`config.mk`:
```
export PLATFORM = ihp-sg13g2
export DESIGN_NAME = hsv_core_issue_gate_flat
export DESIGN_NICKNAME = d
export VERILOG_FILES = /design/src/rtl/hsv_core_issue_pkg.sv /design/src/rtl/hsv_core_issue_gate_if.sv /design/src/rtl/hsv_core_issue_scoreboard.sv /design/src/rtl/hsv_core_issue_gate.sv /design/src/flat_wrapper.sv
export SDC_FILE = /design/constraint.sdc
export NUM_CORES = 1
export LEC_CHECK = 0
export BUFFER_PORTS_ARGS = -buffer_cell sg13g2_buf_2
export CAP_MARGIN = 40
export CORE_ASPECT_RATIO = 0.5
export CORE_MARGIN = 20
export CORE_UTILIZATION = 30
export CTS_CLUSTER_DIAMETER = 60
export DETAILED_ROUTE_END_ITERATION = 16
export GPL_ROUTABILITY_DRIVEN = 0
export SYNTH_ARGS = -nofsm -noshare
export SYNTH_HDL_FRONTEND = slang
export SYNTH_SLANG_ARGS = --single-unit
```
`constraint.sdc`:
```
create_clock -name clk_core -period 3.1 [get_ports clk_core]
set_input_delay 0.155 -clock clk_core [delete_from_list [all_inputs] [get_ports clk_core]]
set_output_delay 0.155 -clock clk_core [all_outputs]
set_load 0.02 [all_outputs]
```
`src/rtl/hsv_core_issue_pkg.sv`:
```
// Shared types for the in-order issue gate: register index, FSM state and the
// pending-write saturation limit.
package hsv_core_issue_pkg;

    localparam int REG_COUNT_DEF = 32;
    localparam int REG_IDX_W     = $clog2(REG_COUNT_DEF);

    typedef logic [REG_IDX_W-1:0] reg_idx_t;

    typedef enum logic [1:0] {
        IDLE  = 2'd0,
        WAIT  = 2'd1,
        ISSUE = 2'd2
    } issue_state_t;

    // Largest count a PENDING_BITS-wide counter may hold.
    function automatic int pending_max(input int bits);
        return (1 << bits) - 1;
    endfunction

endpackage

```
`src/rtl/hsv_core_issue_gate_if.sv`:
```
// Upstream instruction, downstream FIFO and commit signals of the issue gate.
// The gate uses the slave view; the producer/consumer side uses master.
interface hsv_core_issue_gate_if #(
    parameter int REG_COUNT     = 32,
    parameter int PAYLOAD_WIDTH = 64
);
    localparam int IDX_W = $clog2(REG_COUNT);

    logic                     valid_i;
    logic                     ready_o;
    logic [IDX_W-1:0]         rs1_i;
    logic [IDX_W-1:0]         rs2_i;
    logic [IDX_W-1:0]         rd_i;
    logic                     uses_rs1_i;
    logic                     uses_rs2_i;
    logic                     writes_rd_i;
    logic [PAYLOAD_WIDTH-1:0] payload_i;

    logic                     ready_i;
    logic                     valid_o;
    logic [PAYLOAD_WIDTH-1:0] payload_o;
    logic [IDX_W-1:0]         rd_o;
    logic                     writes_rd_o;

    logic                     commit_valid_i;
    logic [IDX_W-1:0]         commit_rd_i;

    modport master (
        output valid_i, rs1_i, rs2_i, rd_i, uses_rs1_i, uses_rs2_i, writes_rd_i,
               payload_i, ready_i, commit_valid_i, commit_rd_i,
        input  ready_o, valid_o, payload_o, rd_o, writes_rd_o
    );

    modport slave (
        input  valid_i, rs1_i, rs2_i, rd_i, uses_rs1_i, uses_rs2_i, writes_rd_i,
               payload_i, ready_i, commit_valid_i, commit_rd_i,
        output ready_o, valid_o, payload_o, rd_o, writes_rd_o
    );

endinterface

```
`src/rtl/hsv_core_issue_scoreboard.sv`:
```
// Per-register pending-write counters with two hazard query ports; both see
// the write firing this cycle as already counted.
module hsv_core_issue_scoreboard
    import hsv_core_issue_pkg::*;
#(
    parameter  int REG_COUNT    = 32,
    parameter  int PENDING_BITS = 2,
    localparam int IDX_W        = $clog2(REG_COUNT)
) (
    input  logic             clk_core,
    input  logic             rst_core,
    input  logic             flush,
    input  logic             inc_valid,
    input  logic [IDX_W-1:0] inc_rd,
    input  logic             dec_valid,
    input  logic [IDX_W-1:0] dec_rd,
    input  logic             a_uses_rs1,
    input  logic [IDX_W-1:0] a_rs1,
    input  logic             a_uses_rs2,
    input  logic [IDX_W-1:0] a_rs2,
    input  logic             a_writes_rd,
    input  logic [IDX_W-1:0] a_rd,
    output logic             a_hazard,
    input  logic             b_uses_rs1,
    input  logic [IDX_W-1:0] b_rs1,
    input  logic             b_uses_rs2,
    input  logic [IDX_W-1:0] b_rs2,
    input  logic             b_writes_rd,
    input  logic [IDX_W-1:0] b_rd,
    output logic             b_hazard
);

    localparam logic [PENDING_BITS:0] CNT_SAT = (PENDING_BITS + 1)'(pending_max(PENDING_BITS));

    logic [PENDING_BITS-1:0] cnt_q [REG_COUNT];
    logic [REG_COUNT-1:0]    inc_vec;
    logic [REG_COUNT-1:0]    dec_vec;
    logic                    inc_hit;

    assign inc_hit = inc_valid && (inc_rd != '0);

    function automatic logic [PENDING_BITS:0] eff_cnt(input logic [PENDING_BITS-1:0] c,
                                                      input logic hit);
        return {1'b0, c} + {{PENDING_BITS{1'b0}}, hit};
    endfunction

    function automatic logic hazard_f(
        input logic u1, input logic [IDX_W-1:0] r1, input logic [PENDING_BITS:0] c1,
        input logic u2, input logic [IDX_W-1:0] r2, input logic [PENDING_BITS:0] c2,
        input logic wr, input logic [IDX_W-1:0] rd, input logic [PENDING_BITS:0] crd);
        return (u1 && (r1 != '0) && (c1 != '0)) ||
               (u2 && (r2 != '0) && (c2 != '0)) ||
               (wr && (rd != '0) && (crd >= CNT_SAT));
    endfunction

    always_comb begin
        a_hazard = hazard_f(
            a_uses_rs1, a_rs1, eff_cnt(cnt_q[a_rs1], inc_hit && (inc_rd == a_rs1)),
            a_uses_rs2, a_rs2, eff_cnt(cnt_q[a_rs2], inc_hit && (inc_rd == a_rs2)),
            a_writes_rd, a_rd, eff_cnt(cnt_q[a_rd], inc_hit && (inc_rd == a_rd)));
        b_hazard = hazard_f(
            b_uses_rs1, b_rs1, eff_cnt(cnt_q[b_rs1], inc_hit && (inc_rd == b_rs1)),
            b_uses_rs2, b_rs2, eff_cnt(cnt_q[b_rs2], inc_hit && (inc_rd == b_rs2)),
            b_writes_rd, b_rd, eff_cnt(cnt_q[b_rd], inc_hit && (inc_rd == b_rd)));
    end

    // x0 is never counted; a retire against an empty counter is dropped.
    always_comb begin
        inc_vec = '0;
        dec_vec = '0;
        for (int i = 1; i < REG_COUNT; i++) begin
            inc_vec[i] = inc_hit && (inc_rd == IDX_W'(i));
            dec_vec[i] = dec_valid && (dec_rd == IDX_W'(i)) && (cnt_q[i] != '0);
        end
    end

    always_ff @(posedge clk_core) begin
        if (rst_core || flush) begin
            for (int i = 0; i < REG_COUNT; i++) cnt_q[i] <= '0;
        end else begin
            for (int i = 1; i < REG_COUNT; i++) begin
                if (inc_vec[i] && !dec_vec[i])
                    cnt_q[i] <= cnt_q[i] + PENDING_BITS'(1);
                else if (dec_vec[i] && !inc_vec[i])
                    cnt_q[i] <= cnt_q[i] - PENDING_BITS'(1);
            end
        end
    end

endmodule

```
`src/rtl/hsv_core_issue_gate.sv`:
```
// In-order issue gate: one-entry hold register and IDLE/WAIT/ISSUE FSM that
// releases an instruction only when the scoreboard reports no hazard.
module hsv_core_issue_gate
    import hsv_core_issue_pkg::*;
#(
    parameter int REG_COUNT     = 32,
    parameter int PENDING_BITS  = 2,
    parameter int PAYLOAD_WIDTH = 64
) (
    input  logic                  clk_core,
    input  logic                  rst_core,
    input  logic                  flush,
    hsv_core_issue_gate_if.slave  bus
);

    localparam int IDX_W = $clog2(REG_COUNT);

    issue_state_t             state_q;
    issue_state_t             state_d;
    logic                     ready;
    logic                     accept;
    logic                     fire_wr;
    logic                     haz_in;
    logic                     haz_held;
    logic                     vld_p1;

    logic [PAYLOAD_WIDTH-1:0] payload_p1;
    logic [IDX_W-1:0]         rs1_p1;
    logic [IDX_W-1:0]         rs2_p1;
    logic [IDX_W-1:0]         rd_p1;
    logic                     uses_rs1_p1;
    logic                     uses_rs2_p1;
    logic                     writes_rd_p1;

    assign vld_p1  = (state_q == ISSUE);
    assign accept  = bus.valid_i && ready;
    assign fire_wr = vld_p1 && bus.ready_i && writes_rd_p1 && (rd_p1 != '0);

    hsv_core_issue_scoreboard #(
        .REG_COUNT    (REG_COUNT),
        .PENDING_BITS (PENDING_BITS)
    ) u_sb (
        .clk_core    (clk_core),
        .rst_core    (rst_core),
        .flush       (flush),
        .inc_valid   (fire_wr),
        .inc_rd      (rd_p1),
        .dec_valid   (bus.commit_valid_i),
        .dec_rd      (bus.commit_rd_i),
        .a_uses_rs1  (bus.uses_rs1_i),
        .a_rs1       (bus.rs1_i),
        .a_uses_rs2  (bus.uses_rs2_i),
        .a_rs2       (bus.rs2_i),
        .a_writes_rd (bus.writes_rd_i),
        .a_rd        (bus.rd_i),
        .a_hazard    (haz_in),
        .b_uses_rs1  (uses_rs1_p1),
        .b_rs1       (rs1_p1),
        .b_uses_rs2  (uses_rs2_p1),
        .b_rs2       (rs2_p1),
        .b_writes_rd (writes_rd_p1),
        .b_rd        (rd_p1),
        .b_hazard    (haz_held)
    );

    always_comb begin
        state_d = state_q;
        ready   = 1'b0;
        unique case (state_q)
            IDLE: begin
                ready = 1'b1;
                if (bus.valid_i) state_d = haz_in ? WAIT : ISSUE;
            end
            WAIT: begin
                if (!haz_held) state_d = ISSUE;
            end
            ISSUE: begin
                if (bus.ready_i) begin
                    ready   = 1'b1;
                    state_d = bus.valid_i ? (haz_in ? WAIT : ISSUE) : IDLE;
                end
            end
            default: state_d = IDLE;
        endcase
        if (flush) state_d = IDLE;
    end

    always_ff @(posedge clk_core) begin
        if (rst_core) state_q <= IDLE;
        else          state_q <= state_d;
    end

    // Stage p1: hold register, cleared so flushed outputs match reset values.
    always_ff @(posedge clk_core) begin
        if (rst_core || flush) begin
            payload_p1   <= '0;
            rs1_p1       <= '0;
            rs2_p1       <= '0;
            rd_p1        <= '0;
            uses_rs1_p1  <= 1'b0;
            uses_rs2_p1  <= 1'b0;
            writes_rd_p1 <= 1'b0;
        end else if (accept) begin
            payload_p1   <= bus.payload_i;
            rs1_p1       <= bus.rs1_i;
            rs2_p1       <= bus.rs2_i;
            rd_p1        <= bus.rd_i;
            uses_rs1_p1  <= bus.uses_rs1_i;
            uses_rs2_p1  <= bus.uses_rs2_i;
            writes_rd_p1 <= bus.writes_rd_i;
        end
    end

    assign bus.ready_o     = ready;
    assign bus.valid_o     = vld_p1;
    assign bus.payload_o   = payload_p1;
    assign bus.rd_o        = rd_p1;
    assign bus.writes_rd_o = writes_rd_p1;

endmodule

```
`src/flat_wrapper.sv`:
```
// flat-port wrapper written by rule: the top's interface ports become plain ports
module hsv_core_issue_gate_flat import hsv_core_issue_pkg::*;
#(
    parameter int REG_COUNT     = 32,
    parameter int PENDING_BITS  = 2,
    parameter int PAYLOAD_WIDTH = 64
)
  (clk_core, rst_core, flush, bus_valid_i, bus_rs1_i, bus_rs2_i, bus_rd_i, bus_uses_rs1_i, bus_uses_rs2_i, bus_writes_rd_i, bus_payload_i, bus_ready_i, bus_commit_valid_i, bus_commit_rd_i, bus_ready_o, bus_valid_o, bus_payload_o, bus_rd_o, bus_writes_rd_o);
  hsv_core_issue_gate_if #(.REG_COUNT(REG_COUNT), .PAYLOAD_WIDTH(PAYLOAD_WIDTH)) bus_i ();
  input  logic clk_core;
  input  logic rst_core;
  input  logic flush;
  input wire logic [$bits(bus_i.valid_i)-1:0] bus_valid_i;
  input wire logic [$bits(bus_i.rs1_i)-1:0] bus_rs1_i;
  input wire logic [$bits(bus_i.rs2_i)-1:0] bus_rs2_i;
  input wire logic [$bits(bus_i.rd_i)-1:0] bus_rd_i;
  input wire logic [$bits(bus_i.uses_rs1_i)-1:0] bus_uses_rs1_i;
  input wire logic [$bits(bus_i.uses_rs2_i)-1:0] bus_uses_rs2_i;
  input wire logic [$bits(bus_i.writes_rd_i)-1:0] bus_writes_rd_i;
  input wire logic [$bits(bus_i.payload_i)-1:0] bus_payload_i;
  input wire logic [$bits(bus_i.ready_i)-1:0] bus_ready_i;
  input wire logic [$bits(bus_i.commit_valid_i)-1:0] bus_commit_valid_i;
  input wire logic [$bits(bus_i.commit_rd_i)-1:0] bus_commit_rd_i;
  output wire logic [$bits(bus_i.ready_o)-1:0] bus_ready_o;
  output wire logic [$bits(bus_i.valid_o)-1:0] bus_valid_o;
  output wire logic [$bits(bus_i.payload_o)-1:0] bus_payload_o;
  output wire logic [$bits(bus_i.rd_o)-1:0] bus_rd_o;
  output wire logic [$bits(bus_i.writes_rd_o)-1:0] bus_writes_rd_o;
  assign bus_i.valid_i = bus_valid_i;
  assign bus_i.rs1_i = bus_rs1_i;
  assign bus_i.rs2_i = bus_rs2_i;
  assign bus_i.rd_i = bus_rd_i;
  assign bus_i.uses_rs1_i = bus_uses_rs1_i;
  assign bus_i.uses_rs2_i = bus_uses_rs2_i;
  assign bus_i.writes_rd_i = bus_writes_rd_i;
  assign bus_i.payload_i = bus_payload_i;
  assign bus_i.ready_i = bus_ready_i;
  assign bus_i.commit_valid_i = bus_commit_valid_i;
  assign bus_i.commit_rd_i = bus_commit_rd_i;
  assign bus_ready_o = bus_i.ready_o;
  assign bus_valid_o = bus_i.valid_o;
  assign bus_payload_o = bus_i.payload_o;
  assign bus_rd_o = bus_i.rd_o;
  assign bus_writes_rd_o = bus_i.writes_rd_o;
  hsv_core_issue_gate #(.REG_COUNT(REG_COUNT), .PENDING_BITS(PENDING_BITS), .PAYLOAD_WIDTH(PAYLOAD_WIDTH)) u_core (.clk_core(clk_core), .rst_core(rst_core), .flush(flush), .bus(bus_i));
endmodule
```
After elaboration in Yosys (flattened, before gate mapping)
Memory sizes are Yosys's and may differ from the RTL's. A register that Yosys moved wholly into a read port is not among the register bits.
Index checks and enable logic that the tools add are counted.
- register bits: 84
- RAM bits: 64
- input port bits: 93
- output and inout bits: 72
- word-level logic and storage cells: 796
- memories kept: 1
- memory list (memory ; depth ; bits a word ; rd ports ; clocked after memory_dff ; write ports ; RTL line ; text):
    u_core.u_sb.cnt_q ; 32 ; 2 ; 37 ; 3 ; 32 ; hsv_core_issue_scoreboard.sv:35 ; logic [PENDING_BITS-1:0] cnt_q [REG_COUNT];
- add/sub/neg operators: 68
- $lt $le $gt $ge: 2
- eq/ne operators: 72
- muxes and demuxes: 295
- bitwise gates (word level): 62
- reduce and logical (&&, ||, !) cells: 288
- operators with widths (kind ; number):
    two-way mux 1 bit ; 220
    logical AND 1 bit ; 177
    == test 5 bit, second input constant ; 32
    two-way mux 2 bit ; 67
    == test 5 x 4 -> 1 bit, second input constant ; 16
    adder 2 x 1 -> 2 bit, second input constant ; 31
    zero test 1 bit ; 62
    OR 1 bit ; 62
    nonzero test 2 bit ; 31
    subtractor 2 x 1 -> 2 bit, second input constant ; 31
    == test 5 x 3 -> 1 bit, second input constant ; 8
    two-way mux 5 bit ; 6
    nonzero test 5 bit ; 6
    == test 5 bit ; 5
    == test 5 x 2 -> 1 bit, second input constant ; 4
    adder 2 x 1 -> 3 bit ; 6
    nonzero test 3 bit ; 4
    == test 5 x 1 -> 1 bit, second input constant ; 2
    greater-or-equal comparator 3 x 2 -> 1 bit, second input constant ; 2
    != test 2 bit, second input constant ; 3
    one-hot mux 2 bit (3 select lines) ; 1
    logical OR 1 bit ; 5
    AND reduction 3 bit ; 1
    == test 2 x 1 -> 1 bit, second input constant ; 1
    4 further kinds ; 4

Depth between registers and ports, before layout
Gate-level depths: netlist of the first run.
- word-level depth: 15
- mapped depth: 11
- gate-level depth less buffers: 8

By module
From an unflattened synthesis of the first run, not the netlist that was laid out.
- cell total of the unflattened synthesis: 1394
- area, all modules: 20507.6 µm²
- modules (own cells, without submodules) (module ; times used ; cells an instance ; area an instance (µm²) ; sequential area each (µm²)):
    hsv_core_issue_scoreboard ; 1 ; 996 ; 13515.0 ; 3037.3
    hsv_core_issue_gate ; 1 ; 398 ; 6992.7 ; 4115.1

Worst setup path after synthesis of the first run
OpenSTA, ideal clock, no wires.
- kind: register to register
- from: register u_core.rd_p1[0] (netlist: u_core.bus.rd_o[0])
- to: memory u_core.u_sb.cnt_q[19][1]
- setup time: 122 ps
- arrival time: 1320 ps
- data required time: 2978 ps
- slack: 1658 ps
- cell stages (with the launch flop): 11
- path buffers: 2
- clock period less this slack: 1442 ps
- cell sequence: dfrbpq_1 buf_4 nor3_1 a21o_1 buf_4 or2_1 nor4_2 and3_1 mux2_1 xnor2_1 nor2_1
- RTL lines (item ; RTL line ; text):
    from (decl) ; hsv_core_issue_gate.sv:30 ; logic [IDX_W-1:0] rd_p1;
    from (signal assigned) ; hsv_core_issue_gate.sv:107 ; rd_p1 <= bus.rd_i;
    to (decl) ; hsv_core_issue_scoreboard.sv:35 ;

==> results of run 1 <==
==> worst max-delay path: stages, from the launching register on <==
cell	delay, ps
dfrbpq_1	240
nand3b_1	380
buf_1	220
nor4_2	330
nand3_1	310
nor3_2	130
a21oi_1	50
a21oi_1	90
a22oi_1	70
inv_1	40
==> kinds of logic after synthesis <==
kind of cell              after synthesis  share of synthesized area (%)
buffers and inverters                 203                           8.12
AOI/OAI and AO/OA                     223                           10.4
other                                   1                         0.0354
muxes                                  93                           12.7
and+or+nand+nor                       614                           25.8
xor gates and xnor gates               63                           4.46
DFF                                   161                           38.4
==> metal layers <==
metal | up-vias | global-route usage (%) | part of all wire (%)
Metal1 | 5201 | - | -
Metal2 | 4745 | 17.0 | 53
Metal3 | 290 | 10.7 | 42
Metal4 | 7 | 0.141 | 4.0
Metal5 | - | 0.0444 | 0.36
==> timing repair <==
action,in CTS,in global routing
setup endpoints to repair,0,0
hold buffers,7,0
endpoints found under the hold margin,7,0
setup buffers,0,0
==> final cells by class <==
cell class	count	area [µm²]
flip-flops and latches	161	7890
inverters	39	212
clock buffers	49	2220
multi-input cells	993	11000
clock inverters	1	5.44
fillers	4273	42400
tie cells	161	1170
repair buffers	253	2200
==> metrics by stage <==
step	instances	hold slack, ps
after floorplan	1518	261
after CTS	1657	0.721
after global routing	1657	4.23
after global placement	1600	286
after detailed placement	1600	291
final	1657	34.7
==> synth_stat cells (all sizes together) <==
cell type,n,area share (%)
o21ai,45,2.0
a21o,9,0.56
xnor2,43,3.0
or4,12,0.85
nand3b,2,0.12
inv,39,1.0
buf,164,7.1
nor2b,30,1.3
and3,26,1.6
or2,27,1.2
a22oi,19,1.0
and2,15,0.66
nor3,40,2.0
nand3,23,1.0
nand2b,21,0.93
nand2,236,8.5
nor2,134,4.8
dfrbpq,161,38
or3,9,0.56
tiehi,1,0.035
mux4,46,8.5
a221oi,9,0.64
nand4,5,0.27
a21oi,141,6.2
mux2,47,4.2
nor4,29,1.8
and4,5,0.35
xor2,20,1.4
==> worst paths after layout <==
path	start	slack (ps)	depth (start not counted)	to
min reg2reg	u_core.bus.payload_o[6]	290	2	u_core.bus.payload_o[6]
min	bus_payload_i[6]	30	3	u_core.bus.payload_o[6]
max	u_core.state_q[1]	1110	9	u_core.u_sb.cnt_q[23][1]
max reg2reg	u_core.state_q[1]	1110	9	u_core.u_sb.cnt_q[23][1]
==> report_power, final <==
part	internal (W)	switching (W)	total [W]
clock	0.00229	0.000859	0.00315
combinational	0.000171	0.000227	0.000399
sequential	0.00287	0.0000210	0.00289
total	0.00533	0.00111	0.00644
==> flip-flops by register name, summed over array words and instances (netlist names), named ones only <==
| signal | cells |
|---|---|
| u_core.u_sb.cnt_q | 62 |
| u_core.rs1_p1 | 5 |
| u_core.rs2_p1 | 5 |
| u_core.uses_rs1_p1 | 1 |
| u_core.state_q | 2 |
| u_core.bus.writes_rd_o | 1 |
| u_core.uses_rs2_p1 | 1 |
| u_core.bus.payload_o | 64 |
| u_core.bus.rd_o | 5 |
==> results.py, run 1 <==
metrics = {
    "run_status": {
        "status": "finished with violations",
        "violations": "max-fanout violations",
    },
    "cells_and_area": {
        "area_delta_synth_final_pct": 20.1,
        "n_antenna_cell": 0,
        "drive_gt1_share_pct": 14.0,
        "mostFrequentLayoutCell": "nand2_1",
        "utilization_pct": 36.8,
        "final_area_um2": 24700,
        "layout_common_cells": "nand2_1, buf_2, dfrbpq_1, tiehi, a21oi_1",
        "nets": 1751,
    },
    "floorplan": {
        "die_area_um2": 92200,
        "die_y_um": 225,
        "coreArea_um2": 67100,
        "nWellTaps": 0,
        "fp.dieW_um": 410,
        "start_util_pct": 30.6,
        "boundaryPins": 165,
        "std_cell_rows": 48,
    },
    "sta": {
        "slew_headroom_pct": 81.2,
        "layout_min_cycle_time_ps": 1990,
        "tns_ps": 0,
        "worst_slack_ps": 1110,
        "drv_fanout": 1,
        "post-route-period-util_pct": 64.2,
        "finalMaxSlewViolations": 0,
        "max_freq_ghz": 0.502,
        "grt_setup_unrepaired": "false",
        "finalHoldViolCount": 0,
        "setup_violations": 0,
        "worstMarginPinSlew_ps": 470,
        "fin_worst_skew_ps": 6.10,
    },
    "cts": {
        "clock_sinks": 161,
        "cts.clk_slew.worst_paths_ps": 20,
        "cts_made_buffers": 49,
        "cts_resized": 0,
        "cts_tree": "built",
        "ctsRootBufferMaster": "buf_16",
        "htree_levels": 5,
        "clkLatencyLatePin_ps": 290,
        "clockBufferDepth": 3,
    },
    "grt": {
        "grt_pass1_wl_mm": 73.2,
        "grt_max_degree": 17,
        "grt_overflow": 0,
        "grt_pass1_vias": 9935,
        "grt_usage_pct": 6.83,
        "antenna_found_initial": 0,
    },
    "detailed_routing": {
        "metal3_length_mm": 20.7,
        "via_count": 10243,
        "wire_per_inst_um": 29.6,
        "wl_metal2_mm": 26.2,
        "wirelength_mm": 49.1,
        "antenna_left": 0,
        "dr_wl_metal4_mm": 1.96,
        "drc": 0,
        "first_iter_violations": 582,
        "avgViaCountPerCell": 6.18,
        "drtPass1Iterations": 5,
    },
    "place": {
        "io_buffers": 164,
        "dp_hpwl_mm": 38.8,
        "place_area_um2": 22300,
        "place_ws_ps": 1090,
    },
    "power_and_ir_drop": {
        "power_w": 0.00644,
        "cellPowerDensity_nw_per_um2": 261,
        "ir_drop_mv": 36.5,
        "p_leak_nw": 2780,
    },
    "yosys": {
        "ys_ff_latch": 161,
        "yosysSeqAreaShare_pct": 38.4,
        "avgSynthCellArea_um2": 15.1,
        "syn_area_um2": 20500,
        "synthCells": 1358,
        "yosysWarnings": 1,
        "synth.distinct_cells": 35,
    },
    "worst_setup_path": {
        "worstPathArrival_ps": 2160,
        "path_class": "flip-flop to flip-flop",
        "path_max_fanout": 8,
        "cp-start-kind": "flip-flop",
        "cp.required_ps": 3270,
        "cp-end-kind": "flip-flop",
    },
    "min_path": {
        "hold_class": "primary input to flip-flop",
    },
    "job": {
        "max_cap_viol_count": 0,
    },
}
No activity file was read; power rests on OpenSTA's default activity.
==> run 2: changes to the inputs <==
- ABC_AREA: default -> 1
- clock period: 3.1 -> 1.81 ns (I/O delays scaled with it)
==> results.py, run 2 <==
metrics = {
    "yosys": {
        "yosysWarnings": 1,
        "synth_area_leaders": "dfrbpq_1, nand2_1, a21oi_1",
        "ys_ff_latch": 161,
        "synth.distinct_cells": 39,
        "yosysSeqAreaShare_pct": 37.7,
        "avgSynthCellArea_um2": 12.3,
        "syn_area_um2": 20900,
        "yosysMostFrequentCell": "nand2_1",
        "yosysTopAreaCell": "dfrbpq_1",
        "synth_top_area_share_pct": 37.7,
        "synthCells": 1696,
        "synth_ff_type": "dfrbpq_1",
        "netlist_top_cells_count": "nand2_1, inv_1, a21oi_1",
    },
    "worst_setup_path": {
        "cp.required_ps": 1960,
        "path_max_fanout": 6,
        "path_class": "flip-flop to flip-flop",
        "cp_slowest_stage_delay_ps": 300,
        "crit_start": "u_core.u_sb.cnt_q[29][0]",
        "cp_common_cell": "nand2_1",
        "timing.rr.start": "u_core.u_sb.cnt_q[29][0]",
        "worstPathArrival_ps": 1850,
        "slowest_stage": "nor2_1",
        "crit_chain": "nor2_1 > nor2_1 > nor3_1 > nand2_1 > nand2_1 > nand2_1 > nand3_1 > nand3_1 > a21oi_1 > nand2_1 > nand2_1 > nand3_1 > a21oi_1",
        "cp-start-kind": "flip-flop",
        "cp-end-kind": "flip-flop",
    },
    "cells_and_area": {
        "final_area_um2": 26700,
        "drive_gt1_share_pct": 13.1,
        "largest_reg_flops": 64,
        "mostFrequentLayoutCell": "nand2_1",
        "layout_common_cells": "nand2_1, inv_1, a21oi_1, o21ai_1, buf_2",
        "n_antenna_cell": 0,
        "nets": 2261,
        "area_delta_synth_final_pct": 27.5,
    },
    "cts": {
        "cts.clk_slew.worst_paths_ps": 30,
        "clock_sinks": 161,
        "ctsRootBufferMaster": "buf_16",
        "clockBufferDepth": 3,
        "clkLatencyLatePin_ps": 290,
        "cts_setup_buffers": 0,
        "htree_levels": 5,
        "cts_made_buffers": 49,
        "cts_tree": "built",
    },
    "detailed_routing": {
        "drc": 0,
        "wire_per_inst_um": 26.9,
        "dr_wl_metal4_mm": 3.51,
        "wirelength_mm": 58.2,
        "wl_metal2_mm": 29.1,
        "first_iter_violations": 868,
        "avgViaCountPerCell": 5.83,
        "metal3_length_mm": 25.1,
        "drtPass1Iterations": 6,
        "via_count": 12642,
        "antenna_left": 0,
    },
    "floorplan": {
        "nWellTaps": 0,
        "start_util_pct": 30.9,
        "boundaryPins": 165,
        "die_area_um2": 93700,
        "std_cell_rows": 48,
        "fp.dieW_um": 413,
        "coreArea_um2": 67700,
        "die_y_um": 227,
    },
    "grt": {
        "grt_overflow": 0,
        "antenna_found_initial": 0,
        "grt_pass1_wl_mm": 86.0,
        "grt_usage_pct": 7.94,
        "grt_pass1_vias": 12212,
        "grt_max_degree": 17,
    },
    "sta": {
        "finalMaxSlewViolations": 0,
        "worstMarginPinSlew_ps": 456,
        "finalHoldViolCount": 0,
        "grt_setup_unrepaired": "false",
        "max_freq_ghz": 0.588,
        "setup_violations": 0,
        "drv_fanout": 1,
        "slew_headroom_pct": 81.8,
        "post-route-period-util_pct": 94.0,
        "layout_min_cycle_time_ps": 1700,
        "tns_ps": 0,
        "fin_worst_skew_ps": 4.85,
    },
    "min_path": {
        "min_from": "bus_payload_i[50]",
        "hold_class": "primary input to flip-flop",
    },
    "power_and_ir_drop": {
        "ir_drop_mv": 33.3,
        "p_leak_nw": 2690,
        "cellPowerDensity_nw_per_um2": 450,
    },
    "place": {
        "place_area_um2": 23500,
        "dp_hpwl_mm": 47.4,
        "io_buffers": 164,
    },
    "run_status": {
        "violations": "max-fanout violations",
        "status": "finished with violations",
    },
    "job": {
        "max_cap_viol_count": 0,
    },
}
run 2: cell types whose count changed in the layout (fill, tap and decap cells not counted), moves of 29 or more:
cell / before / now
mux4_1: 46 / 0
o21ai_1: 45 / 177
inv_1: 40 / 255
buf_1: 81 / 130
dlygate4sd3_1: 7 / 59
mux2_1: 47 / 1
nor2_2: 1 / 30
a21oi_1: 141 / 188
nand3_1: 23 / 128
nand2_1: 229 / 294
run 2: critical path, delay by kind of cell, from the launching register on:
family | cells | cell delay, ps
AOI/OAI and AO/OA | 2 | 250
and+or+nand+nor | 11 | 1080
DFF | 1 | 230
run 2: kinds of logic after synthesis:
logic type,Yosys count,share of synthesized area [%]
compound gates,391,17.3
xor+xnor,58,4.03
buf+inv,368,12.6
flops,161,37.7
mux,1,0.0867
other cells,1,0.0347
simple gates,716,28.2
run 2: power by group:
| part | total [W] | switching (W) | internal [W] |
|---|---|---|---|
| combinational | 0.00141 | 0.000905 | 0.000503 |
| clock | 0.00537 | 0.00145 | 0.00392 |
| sequential | 0.00521 | 0.000121 | 0.00509 |
| total | 0.0120 | 0.00248 | 0.00951 |
run 2: path summary, 6_finish.rpt:
path	to	slack [ps]	cells past startpoint
setup / recovery	u_core.state_q[1]	110	13
hold / removal	u_core.bus.payload_o[50]	30	3
setup reg to reg	u_core.state_q[1]	110	13
hold reg to reg	u_core.bus.payload_o[1]	280	2
run 2: metal layers:
layer / track usage (%) / part of all wire (%) / vias to the layer above
Metal1: - / - / 6343
Metal2: 19.3 / 50 / 5754
Metal3: 12.8 / 43 / 507
Metal4: 0.258 / 6.0 / 38
Metal5: 0.141 / 0.93 / -
run 2: what timing repair did:
action,CTS,global route
hold buffers,58,1
endpoints found under the setup margin,0,1
gates resized for setup,0,2
hold endpoints to repair,58,1
run 2: cell type report:
class                      instances  area [µm²]
clock buffer                      49        2220
clock inverter                     1        5.44
fill                            4365       41000
inverter                         269        1510
multi-input combinational       1166       10400
sequential                       161        7890
tie                              161        1170
timing repair buffer             360        3480
run 2: through the flow:
step	hold WS (ps)	instances	util (%)	setup slack [ps]	total power, W
floorplan	231	1856	-	390	0.00605
CTS	1.89	2166	39.4	92.7	0.0120
detailed placement	277	2058	34.7	119	0.00653
global route	10.6	2167	39.4	6.99	0.0124
global placement	275	2058	34.7	136	0.00651
finish	26.6	2167	39.4	109	0.0120
==> run 3: changes to the inputs <==
- CTS_BUF_LIST: default -> sg13g2_buf_16
- SYNTH_HIERARCHICAL: default -> 1
==> results.py, run 3 <==
metrics = {
    "run_status": {
        "status": "finished with violations",
        "violations": "max-fanout violations",
    },
    "detailed_routing": {
        "antenna_left": 0,
        "top_layer_used": "Metal5",
        "dr_wl_metal4_mm": 4.27,
        "via_count": 12735,
        "metal3_length_mm": 25.7,
        "drc": 0,
        "wl_metal2_mm": 28.7,
        "drtPass1Iterations": 4,
        "wirelength_mm": 59.0,
        "first_iter_violations": 751,
        "avgViaCountPerCell": 5.78,
        "wire_per_inst_um": 26.7,
    },
    "cells_and_area": {
        "mostFrequentLayoutCell": "nor2_1",
        "utilization_pct": 39.8,
        "area_delta_synth_final_pct": 29.3,
        "drive_gt1_share_pct": 15.2,
        "layout_common_cells": "nor2_1, nand2_1, buf_2, inv_1, buf_1",
        "largest_reg_flops": 64,
        "n_antenna_cell": 0,
        "nets": 2286,
    },
    "yosys": {
        "ys_ff_latch": 146,
        "yosysWarnings": 5,
        "synth_comb_area_leader": "simple AND/OR/NAND/NOR gates",
        "synth_ff_type": "dfrbpq_1",
        "avgSynthCellArea_um2": 12.3,
        "synth.distinct_cells": 36,
        "synth_compound_area_share_pct": 9.97,
        "yosysSeqAreaShare_pct": 34.6,
        "synth_top_area_share_pct": 34.6,
        "synth.area.mux_share_pct": 0.701,
        "synthXorXnorAreaFrac_pct": 4.42,
        "syn_area_um2": 20700,
        "yosysTopAreaCell": "dfrbpq_1",
        "synth_area_leaders": "dfrbpq_1, nor2_1, nand2_1",
        "synth-simple-area-share_pct": 39.5,
        "netlist_top_cells_count": "nor2_1, nand2_1, inv_1",
        "yosysMostFrequentCell": "nor2_1",
        "synthCells": 1683,
    },
    "grt": {
        "grt_pass1_wl_mm": 87.8,
        "grt_pass1_vias": 12230,
        "antenna_found_initial": 0,
        "grt_usage_pct": 8.17,
        "grt_max_degree": 17,
        "grt_overflow": 0,
    },
    "place": {
        "io_buffers": 164,
        "place_ws_ps": 117,
        "dp_hpwl_mm": 47.7,
    },
    "sta": {
        "worstMarginPinSlew_ps": 424,
        "finalMaxSlewViolations": 0,
        "slew_headroom_pct": 83.1,
        "post-route-period-util_pct": 96.2,
        "max_freq_ghz": 0.575,
        "worst_slack_ps": 69.5,
        "finalHoldViolCount": 0,
        "grt_setup_unrepaired": "true",
        "layout_min_cycle_time_ps": 1740,
        "fin_worst_skew_ps": 3.41,
        "holdWs_ps": 42.7,
        "setup_violations": 0,
        "drv_fanout": 1,
    },
    "floorplan": {
        "fp.dieW_um": 411,
        "start_util_pct": 30.7,
        "coreArea_um2": 67300,
        "die_area_um2": 92900,
        "nWellTaps": 0,
        "boundaryPins": 165,
        "std_cell_rows": 48,
        "die_y_um": 226,
    },
    "worst_setup_path": {
        "crit_chain": "nor2_1 > inv_1 > o21ai_1 > nor2_1 > o21ai_1 > nor2_1 > nor2b_1 > a21oi_1 > nor2_1 > nand2_1 > nand2_1 > nor2_1 > nand2_1 > a21oi_1",
        "worst-path-buf-inv": 1,
        "cp_slowest_stage_delay_ps": 330,
        "slowest_stage": "nor2_1",
        "timing.rr.start": "u_core/u_sb/cnt_q[31][0]",
        "reg2reg_depth": 14,
        "r2r_setup_slack_ps": 70,
        "r2r_end": "u_core/state_q[0]",
        "cp_common_cell": "nor2_1",
        "worstPathArrival_ps": 1910,
        "path_max_fanout": 5,
        "cp-end-kind": "flip-flop",
        "path_class": "flip-flop to flip-flop",
        "path_delay_family": "simple AND/OR/NAND/NOR gates",
        "cp-start-kind": "flip-flop",
        "cp.required_ps": 1980,
    },
    "power_and_ir_drop": {
        "p_leak_nw": 2680,
        "cellPowerDensity_nw_per_um2": 443,
        "ir_drop_mv": 28.8,
        "power_w": 0.0119,
    },
    "cts": {
        "htree_levels": 5,
        "cts_tree": "built",
        "cts_made_buffers": 49,
        "cts.clk_slew.worst_paths_ps": 20,
        "clkLatencyLatePin_ps": 290,
        "clock_sinks": 146,
        "clockBufferDepth": 3,
        "ctsRootBufferMaster": "buf_16",
    },
    "job": {
        "max_cap_viol_count": 0,
    },
    "min_path": {
        "hold_class": "primary input to flip-flop",
        "min_from": "bus_ready_i",
        "whs_endpoint": "u_core/state_q[1]",
        "hold_depth": 4,
    },
}
==> run 3: cell types whose count changed after synthesis, moves of 15 or more <==
cell      previous run  this run
inv_1              255       156
a21oi_1            188       115
nor2_1             147       305
nor3_1              43       106
buf_1               47        25
dfrbpq_1           161       146
nor2_2              29        46
o21ai_1            177        86
==> run 3: worst max-delay path by stage <==
stage	cells past startpoint	slack (ps)	from	to
3_5_place_dp	16	120	u_core/bus.rd_o[2]	u_core/state_q[1]
5_1_grt	15	-10	u_core/u_sb/cnt_q[21][0]	u_core/state_q[1]
4_1_cts	16	100	u_core/bus.rd_o[0]	u_core/state_q[1]
2_1_floorplan	16	260	u_core/state_q[1]	u_core/state_q[0]
6_report	14	70	u_core/u_sb/cnt_q[31][0]	u_core/state_q[0]
3_3_place_gp	16	120	u_core/bus.rd_o[2]	u_core/state_q[1]
==> run 3: metal layers <==
metal / vias to the layer above / GRT usage, %
Metal1: 6419 / -
Metal2: 5734 / 19.8
Metal3: 552 / 13.1
Metal4: 30 / 0.456
Metal5: - / 0
==> run 3: worst reg2reg max path: cells and delay by family (launching register included) <==
kind                   cells  stage delay (ps)
and+or+nand+nor            9              820
AOI/OAI and AO/OA          4              350
buffers and inverters      1              240
DFF                        1              210
==> run 3: stage by stage <==
stage | setup TNS [ps] | instance area, µm² | cells
4_1_cts | 0 | 26700 | 2200
3_3_place_gp | 0 | 23300 | 2071
5_1_grt | -14.9 | 26800 | 2205
2_1_floorplan | 0 | 21700 | 1827
6_report | 0 | 26800 | 2205
3_5_place_dp | 0 | 23300 | 2071
==> run 3: final cells by class <==
cell class | count | area [µm²]
Fill cell | 4319 | 40600
Multi-Input combinational cell | 1272 | 11300
Timing Repair Buffer | 403 | 3910
Clock inverter | 14 | 76.2
Clock buffer | 49 | 2220
Inverter | 175 | 1020
Tie cell | 146 | 1060
Sequential cell | 146 | 7160
==> run 3: cells by family after synthesis <==
kind of cell	Yosys count
other	2
multiplexers	8
buffers and inverters	263
AND/OR/NAND/NOR	979
AO/OA/AOI/OAI	222
XOR/XNOR	63
flip-flops	146
==> run 3: timing repair <==
| action | 4_1_cts | 5_1_grt |
|---|---|---|
| hold endpoints to repair | 66 | 0 |
| hold buffers | 66 | 0 |
| resized for setup | 0 | 13 |
| setup buffers | 0 | 5 |
| setup endpoints to repair | 0 | 19 |
==> run 3: report_power, final <==
part | internal, W | switching (W) | total, W
sequential | 0.00465 | 0.000107 | 0.00476
combinational | 0.000626 | 0.00110 | 0.00172
clock | 0.00394 | 0.00143 | 0.00537
total | 0.00922 | 0.00263 | 0.0119
